**config.mk**
```make
export PLATFORM = asap7
export DESIGN_NAME = mdr_operand_loader_flat
export DESIGN_NICKNAME = d
export VERILOG_FILES = /design/src/rtl/mdr_pkg.sv /design/src/rtl/mdr_operand_loader_if.sv /design/src/rtl/mdr_operand_loader_timer.sv /design/src/rtl/mdr_operand_loader.sv /design/src/flat_wrapper.sv
export SDC_FILE = /design/constraint.sdc
export NUM_CORES = 1
export LEC_CHECK = 0
export CAP_MARGIN = 20
export CORE_ASPECT_RATIO = 1.5
export CORE_MARGIN = 1
export CORE_UTILIZATION = 32
export CORNER = BC
export DETAILED_ROUTE_END_ITERATION = 10
export DONT_BUFFER_PORTS = 1
export MAX_ROUTING_LAYER = M5
export PLACE_DENSITY = 0.56
export SLEW_MARGIN = 10
export SYNTH_ARGS = -nofsm -noshare
export SYNTH_HDL_FRONTEND = slang
export SYNTH_SLANG_ARGS = --single-unit
```
**constraint.sdc**
```tcl
# times in ps, capacitances in fF
create_clock -name clk -period 250 [get_ports clk]
set_input_delay 12.5 -clock clk [delete_from_list [all_inputs] [get_ports clk]]
set_output_delay 12.5 -clock clk [all_outputs]
set_load 1 [all_outputs]
```
**src/rtl/mdr_pkg.sv**
```systemverilog
// MDR shared types: operand width, opcodes, loader FSM states.
// Command-byte validation helper for the operand loader.
package mdr_pkg;

  localparam int DW = 16;
  localparam int BYTES_PER_OP = DW / 8;

  typedef enum logic [1:0] {
    OP_NONE = 2'd0,
    OP_MUL  = 2'd1,
    OP_DIV  = 2'd2,
    OP_SQRT = 2'd3
  } op_e;

  typedef enum logic [2:0] {
    IDLE,
    GET_A,
    GET_B,
    LAUNCH,
    WAIT_DONE
  } ldr_state_e;

  function automatic logic is_cmd(input logic [7:0] b);
    return (b == 8'd1) || (b == 8'd2) || (b == 8'd3);
  endfunction

endpackage

```
**src/rtl/mdr_operand_loader_if.sv**
```systemverilog
// Loader bus: UART byte input, core handshake and operand outputs.
// master = loader side, slave = UART/core side.
interface mdr_operand_loader_if
  import mdr_pkg::*;
#(
  parameter int DW = mdr_pkg::DW
);

  logic [7:0]    rx_data;
  logic          rx_valid;
  logic          core_ready;
  op_e           op_code;
  logic [DW-1:0] op_a;
  logic [DW-1:0] op_b;
  logic          start;
  logic          busy;
  logic          err;

  modport master (
    input  rx_data, rx_valid, core_ready,
    output op_code, op_a, op_b, start, busy, err
  );

  modport slave (
    output rx_data, rx_valid, core_ready,
    input  op_code, op_a, op_b, start, busy, err
  );

endinterface

```
**src/rtl/mdr_operand_loader_timer.sv**
```systemverilog
// mdr_byte_timer: inter-byte idle counter with saturating expiry flag.
// Clear wins over enable; counting stops once TIMEOUT_CYC is reached.
module mdr_byte_timer #(
  parameter int TIMEOUT_CYC = 50000
) (
  input  logic clk,
  input  logic rst,
  input  logic clr_i,
  input  logic en_i,
  output logic expired_o
);

  localparam int TW = $clog2(TIMEOUT_CYC + 1);

  logic [TW-1:0] cnt_q;
  logic [TW-1:0] cnt_d;

  assign expired_o = (cnt_q == TW'(TIMEOUT_CYC));

  always_comb begin
    cnt_d = cnt_q;
    if (clr_i)
      cnt_d = '0;
    else if (en_i && !expired_o)
      cnt_d = cnt_q + 1'b1;
  end

  always_ff @(posedge clk) begin
    if (rst) cnt_q <= '0;
    else     cnt_q <= cnt_d;
  end

endmodule

```
**src/rtl/mdr_operand_loader.sv**
```systemverilog
// Assembles CMD + operand bytes into op_code/op_a/op_b, pulses start,
// and holds the operands until the selected core reports ready.
module mdr_operand_loader
  import mdr_pkg::*;
#(
  parameter int DW          = mdr_pkg::DW,
  parameter int TIMEOUT_CYC = 50000
) (
  input logic                 clk,
  input logic                 rst,
  mdr_operand_loader_if.master bus
);

  localparam int BPO = DW / 8;
  localparam int CW  = (BPO > 1) ? $clog2(BPO) : 1;

  ldr_state_e    state_q, state_d;
  op_e           opcode_q;
  op_e           op_code_q;
  logic [CW-1:0] cnt_q;
  logic [DW-1:0] sa_q, sa_d;
  logic [DW-1:0] sb_q, sb_d;
  logic [DW-1:0] op_a_q, op_b_q;
  logic          err_q, err_d;
  logic          start_o, busy_o;
  logic          rx, in_get, last, expired, cmd_ok;

  assign rx     = bus.rx_valid;
  assign in_get = (state_q == GET_A) || (state_q == GET_B);
  assign last   = (cnt_q == CW'(BPO - 1));
  assign cmd_ok = is_cmd(bus.rx_data);

  mdr_byte_timer #(
    .TIMEOUT_CYC(TIMEOUT_CYC)
  ) u_timer (
    .clk      (clk),
    .rst      (rst),
    .clr_i    (!in_get || rx),
    .en_i     (in_get),
    .expired_o(expired)
  );

  always_ff @(posedge clk) begin
    if (rst) state_q <= IDLE;
    else     state_q <= state_d;
  end

  always_comb begin
    state_d = state_q;
    unique case (state_q)
      IDLE:
        if (rx && cmd_ok) state_d = GET_A;
      GET_A:
        if (rx) begin
          if (last)
            state_d = (opcode_q == OP_SQRT) ? LAUNCH : GET_B;
        end else if (expired) begin
          state_d = IDLE;
        end
      GET_B:
        if (rx) begin
          if (last) state_d = LAUNCH;
        end else if (expired) begin
          state_d = IDLE;
        end
      LAUNCH:
        state_d = WAIT_DONE;
      WAIT_DONE:
        if (bus.core_ready) state_d = IDLE;
      default:
        state_d = IDLE;
    endcase
  end

  // any byte after the frame is complete is an overrun, even alongside core_ready
  always_comb begin
    start_o = (state_q == LAUNCH) && !rst;
    busy_o  = (state_q != IDLE);
    err_d   = 1'b0;
    unique case (1'b1)
      (state_q == IDLE):  err_d = rx && !cmd_ok;
      in_get:             err_d = !rx && expired;
      default:            err_d = rx;
    endcase
  end

  always_comb begin
    sa_d = sa_q;
    sb_d = sb_q;
    if (state_q == GET_A && rx) sa_d = {sa_q[DW-9:0], bus.rx_data};
    if (state_q == GET_B && rx) sb_d = {sb_q[DW-9:0], bus.rx_data};
  end

  always_ff @(posedge clk) begin
    if (rst) begin
      opcode_q  <= OP_NONE;
      op_code_q <= OP_NONE;
      cnt_q     <= '0;
      sa_q      <= '0;
      sb_q      <= '0;
      op_a_q    <= '0;
      op_b_q    <= '0;
      err_q     <= 1'b0;
    end else begin
      err_q <= err_d;
      sa_q  <= sa_d;
      sb_q  <= sb_d;
      if (state_q == IDLE && rx && cmd_ok) begin
        opcode_q <= op_e'(bus.rx_data[1:0]);
        cnt_q    <= '0;
        sa_q     <= '0;
        sb_q     <= '0;
      end
      if (in_get && rx)
        cnt_q <= last ? '0 : cnt_q + 1'b1;
      if (in_get && state_d == LAUNCH) begin
        op_a_q    <= sa_d;
        op_b_q    <= sb_d;
        op_code_q <= opcode_q;
      end
    end
  end

  assign bus.op_code = op_code_q;
  assign bus.op_a    = op_a_q;
  assign bus.op_b    = op_b_q;
  assign bus.start   = start_o;
  assign bus.busy    = busy_o;
  assign bus.err     = err_q;

endmodule
```
**src/flat_wrapper.sv**
```systemverilog
// flat-port wrapper written by rule: the top's interface ports become plain ports
module mdr_operand_loader_flat import mdr_pkg::*;
#(
  parameter int DW          = mdr_pkg::DW,
  parameter int TIMEOUT_CYC = 50000
)
  (clk, rst, bus_rx_data, bus_rx_valid, bus_core_ready, bus_op_code, bus_op_a, bus_op_b, bus_start, bus_busy, bus_err);
  mdr_operand_loader_if #(.DW(DW)) bus_i ();
  input logic clk;
  input logic rst;
  input wire logic [$bits(bus_i.rx_data)-1:0] bus_rx_data;
  input wire logic [$bits(bus_i.rx_valid)-1:0] bus_rx_valid;
  input wire logic [$bits(bus_i.core_ready)-1:0] bus_core_ready;
  output wire logic [$bits(bus_i.op_code)-1:0] bus_op_code;
  output wire logic [$bits(bus_i.op_a)-1:0] bus_op_a;
  output wire logic [$bits(bus_i.op_b)-1:0] bus_op_b;
  output wire logic [$bits(bus_i.start)-1:0] bus_start;
  output wire logic [$bits(bus_i.busy)-1:0] bus_busy;
  output wire logic [$bits(bus_i.err)-1:0] bus_err;
  assign bus_i.rx_data = bus_rx_data;
  assign bus_i.rx_valid = bus_rx_valid;
  assign bus_i.core_ready = bus_core_ready;
  assign bus_op_code = bus_i.op_code;
  assign bus_op_a = bus_i.op_a;
  assign bus_op_b = bus_i.op_b;
  assign bus_start = bus_i.start;
  assign bus_busy = bus_i.busy;
  assign bus_err = bus_i.err;
  mdr_operand_loader #(.DW(DW), .TIMEOUT_CYC(TIMEOUT_CYC)) u_core (.clk(clk), .rst(rst), .bus(bus_i));
endmodule
```
==> results of run 1 <==
[worst reg2reg max path: stages (launching register included)]
cell	delay, ps
DFFHQNx1	57
XNOR2x2	33
OR2x2	22
AO21x1	23
AO221x2	29
BUFx3	23
OR3x1	31
NAND2x1	10
[per-layer routing]
| metal | share of wire | up-vias | GRT usage |
|---|---|---|---|
| M7 | 0 | - | - |
| M4 | 0.060 | 41 | 0.0202 |
| M6 | 0 | 0 | - |
| M2 | 0.39 | 1946 | 0.122 |
| M3 | 0.50 | 126 | 0.122 |
| M5 | 0.041 | 0 | 0.0240 |
| M1 | - | 1501 | - |
[synth_stat cells]
cell type and count:
DFFHQNx1 89, AND2x2 61, INVx1 48, NOR2x1 29, OR3x1 28, AO21x1 27
OA211x2 26, NAND2x1 25, OR2x2 18, BUFx2 16, AND3x1 13, OA21x2 12
AOI21x1 10, OR4x1 7, BUFx6f 5, OAI21x1 4, XOR2x2 4, AND4x1 3
BUFx3 3, OR5x1 3, XNOR2x2 3, AND5x1 2, AO221x2 1, AOI221x1 1
[kinds of logic after synthesis]
family                    share of synthesized area
and+or+nand+nor                               0.296
buffers and inverters                        0.0750
AOI/OAI and AO/OA                             0.152
xor gates and xnor gates                     0.0198
DFF                                           0.457
[path summary, 6_finish.rpt]
| path | start | to | slack [ps] |
|---|---|---|---|
| worst max-delay path | u_core.state_q[0] | u_core.bus.op_b[11] | 14 |
| worst min-delay path | bus_core_ready | u_core.state_q[2] | 4 |
| worst max register to register | u_core.state_q[0] | u_core.bus.op_b[11] | 14 |
| worst min register to register | u_core.u_timer.cnt_q[9] | u_core.u_timer.cnt_q[9] | 37 |
[final cells by class]
class	count	area (sq um)
timing repair buffer	48	3.70
inverter	48	2.10
tap	120	3.50
clock buffer	14	1.69
fill	890	111
sequential	89	26.0
multi-input combinational	277	26.6
clock inverter	1	0.0729
[power groups by stage]
stage	registers, uW	logic [uW]	clock network [uW]
6_report	534	24.8	343
4_1_cts	535	25.1	349
2_1_floorplan	555	15.3	0
3_3_place_gp	556	12.7	0
5_1_grt	534	26.4	363
3_5_place_dp	556	12.7	0
[through the flow]
stage	setup WS [ps]	power [uW]	instance area (sq um)	instances
final	13.9	903	63.6	597
after global routing	7.71	924	63.6	597
after CTS	14.9	909	63.6	597
after detailed placement	9.80	568	59.3	548
after global placement	13.0	568	59.3	548
after floorplan	6.15	571	56.8	438
[state kept, by name, indices dropped and copies added (netlist names)]
name and cells:
u_core.sa_q 16, u_core.cnt_q 1, u_core.sb_q 16, u_core.bus.op_code 2
u_core.u_timer.cnt_q 16, u_core.bus.err 1, u_core.bus.op_b 16, u_core.bus.op_a 16
u_core.opcode_q 2, u_core.state_q 3
==> results by group, run 1 <==
Floorplan
  – Die Wd: 12.9 um
  – Die span in y: between 15 and 20 um
  – Area of the core: approximately 170 sq um
  – Boundary pin count: just under 50
  – Rows: 60
  – Die ar.: about 240 sq um
  – Initial Util: 0.325

STA
  – Period utilization: 0.944
  – Setup TNS: 0 ps
  – Hold Vio Cnt, Final: 0
  – Slew HR: 0.660
  – Max Freq: 4240 MHz
  – Worst Skew: between 2 and 3 ps
  – Final Max Slew Viols: 0
  – Worst Max-Slew Pin Slew: between 100 and 150 ps
  – Setup violations, final: 0
  – RSZ-0062 raised after global routing: no
  – Final min period: roughly 240 ps
  – Hold WS: around 3.8 ps

Routing
  – Vias: between 3,000 and 4,000
  – DR WL/cell: approximately 1.8 um
  – Vias per cell: between 6 and 7
  – Routed M2 length: between 400 and 500 um
  – Final wirelength: 1100 um
  – Post-route DRC: 0
  – Drt pass-1 iters: 4
  – DRT iter0 DRCs: 87
  – Routed wire length on M3: ~550 um
  – M4 WL: ~66 um
  – Routed Antenna Nets: 0

Pwr
  – Part of the power in registers: 0.592
  – Clk pwr share: 0.380
  – Comb power frac: 0.028
  – Int Pwr: ~710 uW
  – VDD IR-drop max: roughly 5.6 mV
  – Switching power total: 193 uW
  – PwrDens: ~14,000 nW/um^2
  – Leak: 0.0420 uW
  – Switch share: 0.214

Placement
  – Placer Congestion: slightly below 0.6
  – PortBufs: 0
  – Detailed placement HPWL: just under 800 um

GRT
  – Largest net degree at the start of global routing: 25
  – Grt ovf: 0
  – Number of global-route vias before repair: between 3,000 and 4,000
  – All-layer global routing usage: 0.0769
  – Global-route wire length before repair: approximately 1700 um

Setup path
  – Worst-path maximum fanout: 19
  – CP max-delay cell: DFFHQNx1
  – Crit-path cells: XNOR2x2 -> OR2x2 -> AO21x1 -> AO221x2 -> BUFx3 -> OR3x1 -> NAND2x1
  – Crit path arrival time: 276 ps
  – CP Depth: 7
  – Worst path top cell family by delay: simple AND/OR/NAND/NOR gates
  – Slowest Stage Delay on Critical Path: between 50 and 60 ps
  – Worst Path Required: ~290 ps
  – Buf/Inv on CP: 1
  – Crit path capture type: flop
  – Register-to-Register Path Depth: 7
  – Worst Setup Path Type: reg2reg
  – Worst Setup Start Kind: flop

Yosys
  – Area leader, netlist: DFFHQNx1
  – Register area share after synthesis: 0.457
  – Synth Area per Inst: about 0.13 sq um
  – Syn. warnings: 1
  – Cells after Synth: between 400 and 500
  – Syn Nets: 450
  – Yosys top cell area share: 0.457
  – Synth top area cells: DFFHQNx1 (46%), AND2x2 (9.4%), OA211x2 (5.3%), NOR2x1 (4.5%), OR3x1 (4.3%)
  – Post-Syn Area: about 57 sq um
  – Yosys cell types: 24
  – Synthesized flop and latch total: 89

Clock tree
  – CTS Buf Count: 9
  – CTS Root Cell: BUFx4
  – CTS Sinks: between 80 and 90
  – CTS tree: done
  – Post-CTS Setup Repair Bufs: 0
  – Clock Path Buffers: 2
  – Clock latency on the worst-skew pair: a little under 50 ps
  – Clk slew on worst S/H paths: about 18 ps
  – Hold-fix buffers at CTS: 34
  – H-tree levels: 3
  – CTS resizes: 0

Layout
  – Final net count: 485
  – Most frequent cells in the layout: DFFHQNx1 (89), AND2x2 (61), INVx1 (48)
  – Share of layout cells above drive strength 1: 0.394
  – Commonest non-fill, non-tap cell in the layout: DFFHQNx1
  – Antenna cells: 0
  – Final core utilization: 0.363
  – Syn-to-layout area delta: 12.0%

Worst hold path
  – Hold path depth: 5
  – Hold Crit Class: in2reg

Outcome
  – Outcome: completed

Job
  – Maxcap violations: 0
(Power assumes the default switching activity.)
==> run 2, diff against run 1 <==
--- a/config.mk
+++ b/config.mk
@@ -6,6 +6,8 @@
 export NUM_CORES = 1
 export LEC_CHECK = 0
 export CAP_MARGIN = 20
+export CELL_PAD_IN_SITES_DETAIL_PLACEMENT = 0
+export CELL_PAD_IN_SITES_GLOBAL_PLACEMENT = 1
 export CORE_ASPECT_RATIO = 1.5
 export CORE_MARGIN = 1
 export CORE_UTILIZATION = 32
@@ -13,7 +15,7 @@
 export DETAILED_ROUTE_END_ITERATION = 10
 export DONT_BUFFER_PORTS = 1
 export MAX_ROUTING_LAYER = M5
-export PLACE_DENSITY = 0.56
+export PLACE_DENSITY = 0.65
 export SLEW_MARGIN = 10
 export SYNTH_ARGS = -nofsm -noshare
 export SYNTH_HDL_FRONTEND = slang
==> run 2 against run 1 <==
Compared with the run above:
- final area is 0.23% lower
- non-clock buffer count is 3 lower
- sequential power hardly changed
- utilization is 0.083 points lower
- power is 0.75% lower
- register-to-register slack better by 3 ps
- die area stayed put
- flip-flop and latch count stayed put
==> results by group, run 2 (synthesized netlist as in run 1, its figures left out) <==
Floorplan
  – Die ar.: ~240 sq um
  – Initial Util: 0.325
  – Die span in y: 18.3 um
  – Rows: 60
  – Area of the core: 175 sq um
  – Die Wd: between 10 and 15 um
  – Boundary pin count: 49

STA
  – Period utilization: 0.933
  – Hold Vio Cnt, Final: 0
  – Slew HR: 0.704
  – Worst Skew: between 3 and 4 ps
  – Setup TNS: 0 ps
  – Worst Max-Slew Pin Slew: between 90 and 100 ps
  – Final Max Slew Viols: 0
  – Hold WS: 2.42 ps
  – Setup violations, final: 0
  – Final min period: about 230 ps
  – Max Freq: roughly 4300 MHz
  – RSZ-0062 raised after global routing: no

Worst hold path
  – Hold path depth: 3
  – Hold Crit Class: in2reg
  – Hold worst-path end: u_core.opcode_q[1]
  – Min-delay src: bus_rx_data[1]

Routing
  – Routed wire length on M3: about 580 um
  – Post-route DRC: 0
  – Vias per cell: roughly 6.0
  – Routed Antenna Nets: 0
  – Drt pass-1 iters: 4
  – DR top layer: M5
  – Vias: between 3,000 and 4,000
  – DR WL/cell: between 1.5 and 2 um
  – DRT iter0 DRCs: 130
  – M4 WL: 74 um
  – Routed M2 length: ~440 um
  – Final wirelength: ~1100 um

Clock tree
  – H-tree levels: 3
  – Hold-fix buffers at CTS: 33
  – Clock Path Buffers: 2
  – Clock latency on the worst-skew pair: about 49 ps
  – Post-CTS Setup Repair Bufs: 0
  – CTS Root Cell: BUFx4
  – Clk slew on worst S/H paths: between 15 and 20 ps
  – CTS Buf Count: 9
  – CTS resizes: 0
  – CTS Sinks: just under 90
  – CTS tree: done

Setup path
  – FF-to-FF Start: u_core.state_q[0]
  – Crit path capture type: flop
  – Worst Path Required: 297 ps
  – Worst Setup Path Type: reg2reg
  – R2R setup slack: around 17 ps
  – Register-to-Register Path Depth: 7
  – Worst Setup Start Kind: flop
  – Crit path arrival time: about 280 ps
  – FF-to-FF End: u_core.bus.op_a[5]
  – Worst-path maximum fanout: 23

Outcome
  – Outcome: completed

Layout
  – Antenna cells: 0
  – Area of the multi-input gates: around 27 sq um
  – Most frequent cells in the layout: DFFHQNx1 (89), AND2x2 (61), INVx1 (48)
  – Commonest non-fill, non-tap cell in the layout: DFFHQNx1
  – Share of layout cells above drive strength 1: 0.392
  – Fill cell count: roughly 860
  – Final net count: 482
  – Syn-to-layout area delta: 11.7%
  – Register Area: between 20 and 30 sq um
  – Final core utilization: 0.363

Placement
  – PortBufs: 0
  – Detailed placement HPWL: 794 um
  – Placer Congestion: about 0.55

GRT
  – Global-route wire length before repair: roughly 1800 um
  – Number of global-route vias before repair: approximately 3,500
  – Largest net degree at the start of global routing: 37
  – All-layer global routing usage: 0.0789
  – Grt ovf: 0

Pwr
  – PwrDens: ~14,000 nW/um^2
  – Leak: around 0.042 uW
  – VDD IR-drop max: approximately 4.5 mV

Job
  – Maxcap violations: 0
run 2: cell types whose count changed in the layout (fill, tap and decap cells not counted):
cell	change
BUFx12	-1
BUFx2	-2
BUFx3	-4
BUFx4f	+1
BUFx6f	+2
INVx3	+1
INVx5	+1
run 2: per-stage QoR:
stage                     setup WS, ps  instances  total power, uW  cell area [sq um]
after floorplan                   6.15        438              571               56.8
after global placement            16.9        546              568               59.3
after detailed placement          13.8        546              568               59.3
after CTS                         18.2        595              902               63.4
after global routing              11.0        595              918               63.4
final                             16.6        595              896               63.4
run 2: area by class of cell:
class                      instances  area share
sequential                        89       0.409
multi-input combinational        277       0.419
clock buffer                      13      0.0237
inverter                          48      0.0331
tap                              120      0.0552
timing repair buffer              45      0.0563
clock inverter                     3     0.00391
run 2: worst max path at each step:
stage	start	end	slack [ps]	cells past startpoint
6_report	u_core.state_q[0]	u_core.bus.op_a[5]	17	7
5_1_grt	u_core.state_q[0]	u_core.bus.op_a[2]	11	7
4_1_cts	u_core.state_q[0]	u_core.bus.op_a[2]	18	7
3_5_place_dp	u_core.state_q[0]	u_core.bus.op_a[2]	14	7
3_3_place_gp	u_core.state_q[0]	u_core.bus.op_a[5]	17	7
2_1_floorplan	u_core.state_q[0]	u_core.bus.op_a[8]	6	9
run 2: critical path, cell delays in order (launching register included):
cell      delay [ps]
DFFHQNx1          58
XNOR2x2           32
OR2x2             22
AO21x1            22
AO221x2           30
BUFx6f            19
OR2x2             20
OA211x2           24
run 2: metal layers:
layer	track usage	vias to the layer above
M5	0.0208	0
M2	0.128	1896
M4	0.0200	47
M1	-	1496
M6	-	0
M7	-	-
M3	0.126	135
run 2: where the power goes:
group          internal (uW)  total, uW  switching [uW]
Sequential               533        534           0.399
Clock                    149        337             188
Combinational           9.38       24.8            15.4
==> run 3, diff against run 2 <==
--- a/config.mk
+++ b/config.mk
@@ -10,12 +10,12 @@
 export CELL_PAD_IN_SITES_GLOBAL_PLACEMENT = 1
 export CORE_ASPECT_RATIO = 1.5
 export CORE_MARGIN = 1
-export CORE_UTILIZATION = 32
+export CORE_UTILIZATION = 50
 export CORNER = BC
 export DETAILED_ROUTE_END_ITERATION = 10
 export DONT_BUFFER_PORTS = 1
 export MAX_ROUTING_LAYER = M5
-export PLACE_DENSITY = 0.65
+export PLACE_DENSITY = 0.89
 export SLEW_MARGIN = 10
 export SYNTH_ARGS = -nofsm -noshare
 export SYNTH_HDL_FRONTEND = slang
==> run 3 against run 2 <==
Compared with the run above:
- final area grew 0.14%
- largest cell class unchanged
- via count rose by 0.73%
- critical path depth shrank 1
- utilization is 20 points higher
- die area is 32% lower
- flip-flop and latch count unchanged
- largest power group unchanged
- clock skew decreased by 0.23 ps
- global-route usage up 2.6 points
- register-to-register slack about the same
==> results by group, run 3 (synthesized netlist as in run 1, its figures left out) <==
STA
  – Worst Skew: 3.26 ps
  – Period utilization: 0.939
  – Setup violations, final: 0
  – Slew HR: 0.722
  – Final Max Slew Viols: 0
  – RSZ-0062 raised after global routing: no
  – Setup TNS: 0 ps
  – Max Freq: around 4300 MHz
  – Worst Max-Slew Pin Slew: 89.1 ps
  – Hold Vio Cnt, Final: 0
  – Final min period: between 200 and 250 ps

Layout
  – Commonest non-fill, non-tap cell in the layout: DFFHQNx1
  – Share of layout cells above drive strength 1: 0.394
  – Fill cell count: 584
  – Area of the multi-input gates: 26.6 sq um
  – Final net count: around 480
  – Most frequent cells in the layout: DFFHQNx1 (89), AND2x2 (61), INVx1 (48)
  – Syn-to-layout area delta: 11.9%
  – Antenna cells: 0
  – Register Area: approximately 26 sq um
  – Final core utilization: 0.567

Setup path
  – Crit-path most repeated cell: OR3x1
  – Crit path capture type: flop
  – Worst-path maximum fanout: 8
  – Worst path top cell family by delay: simple AND/OR/NAND/NOR gates
  – Buf/Inv on CP: 0
  – Worst Setup Start Kind: flop
  – CP max-delay cell: DFFHQNx1
  – Crit path arrival time: approximately 280 ps
  – Crit-path cells: XNOR2x2 -> OR3x1 -> OR4x1 -> OR3x1 -> XOR2x2 -> AND2x2
  – Worst Path Required: between 200 and 300 ps
  – Worst Setup Path Type: reg2reg
  – R2R setup slack: about 15 ps
  – Slowest Stage Delay on Critical Path: 58 ps

Clock tree
  – Clock Path Buffers: 2
  – CTS tree: done
  – CTS Buf Count: 9
  – H-tree levels: 3
  – CTS Root Cell: BUFx4
  – CTS Sinks: 89
  – Clk slew on worst S/H paths: 20 ps
  – Post-CTS Setup Repair Bufs: 0
  – Clock latency on the worst-skew pair: about 49 ps

Routing
  – DR WL/cell: ~1.8 um
  – Final wirelength: 1010 um
  – Post-route DRC: 0
  – Vias: approximately 3,600
  – Vias per cell: 6.28
  – Drt pass-1 iters: 3
  – DRT iter0 DRCs: 108
  – Routed Antenna Nets: 0

GRT
  – Largest net degree at the start of global routing: 37
  – Grt ovf: 0
  – Number of global-route vias before repair: around 3,500
  – All-layer global routing usage: 0.105
  – Global-route wire length before repair: 1630 um

Floorplan
  – Die span in y: around 15 um
  – Initial Util: 0.507
  – Rows: between 40 and 50
  – Boundary pin count: 49
  – Die Wd: about 11 um
  – Die ar.: approximately 160 sq um
  – Area of the core: around 110 sq um

Job
  – Maxcap violations: 0

Placement
  – PortBufs: 0
  – Detailed placement HPWL: around 700 um
  – Placer Congestion: between 0.5 and 0.6

Worst hold path
  – Hold Crit Class: in2reg

Outcome
  – Outcome: completed

Pwr
  – Leak: around 0.043 uW
  – VDD IR-drop max: 4.73 mV
  – PwrDens: between 15,000 and 20,000 nW/um^2
-- run 3: changes by cell type in the layout (fill, tap and decap cells not counted), sizes merged --
cell,previous run,this run
INV,51,49
BUF,58,62
-- run 3: final cells by class --
cell class | count | area share
inverter | 48 | 0.0331
clock inverter | 1 | 0.00161
clock buffer | 15 | 0.0360
sequential | 89 | 0.409
multi-input combinational | 277 | 0.418
timing repair buffer | 47 | 0.0585
tap | 96 | 0.0441
-- run 3: worst paths after layout --
path,start,endpoint,depth (start not counted)
worst min register to register,u_core.u_timer.cnt_q[9],u_core.u_timer.cnt_q[9],1
worst min-delay path,bus_rx_valid,u_core.state_q[1],4
worst max-delay path,u_core.state_q[0],u_core.u_timer.cnt_q[12],6
worst max register to register,u_core.state_q[0],u_core.u_timer.cnt_q[12],6
-- run 3: power breakdown --
group          internal [uW]  leakage, uW  total (uW)  switching (uW)
Sequential               534       0.0147         534           0.395
Combinational           9.88       0.0260        24.9            15.0
Clock                    242      0.00208         427             185
Total                    785       0.0427         986             201
-- run 3: routing by layer --
layer,wire (um),GRT usage,share of wire,up-vias
M1,-,-,-,1500
M2,349,0.153,0.34,1932
M3,555,0.180,0.55,128
M4,76,0.0274,0.075,40
M5,34,0.0255,0.034,0
M6,0,-,0,0
M7,0,-,0,-
-- run 3: repair_timing --
action | in CTS | in global routing
hold endpoints to repair | 34 | 0
hold buffers | 35 | 0
endpoints found under the setup margin | 0 | 0
gates resized for setup | 0 | 0
-- run 3: worst register-to-register path, delay by kind of cell (launching register included) --
| kind | cells | stage delay (ps) |
|---|---|---|
| xor+xnor | 2 | 59 |
| flops | 1 | 58 |
| simple gates | 4 | 114 |
-- run 3: per-stage QoR --
step	instance area [sq um]	hold WS [ps]	cells	power [uW]	setup slack, ps
2_1_floorplan	56.8	17.3	438	571	6.15
3_3_place_gp	58.6	9.36	522	568	14.5
3_5_place_dp	58.6	9.33	522	568	12.8
4_1_cts	63.5	0.393	573	990	17.2
5_1_grt	63.5	1.15	573	1010	9.71
6_report	63.5	1.75	573	986	15.3
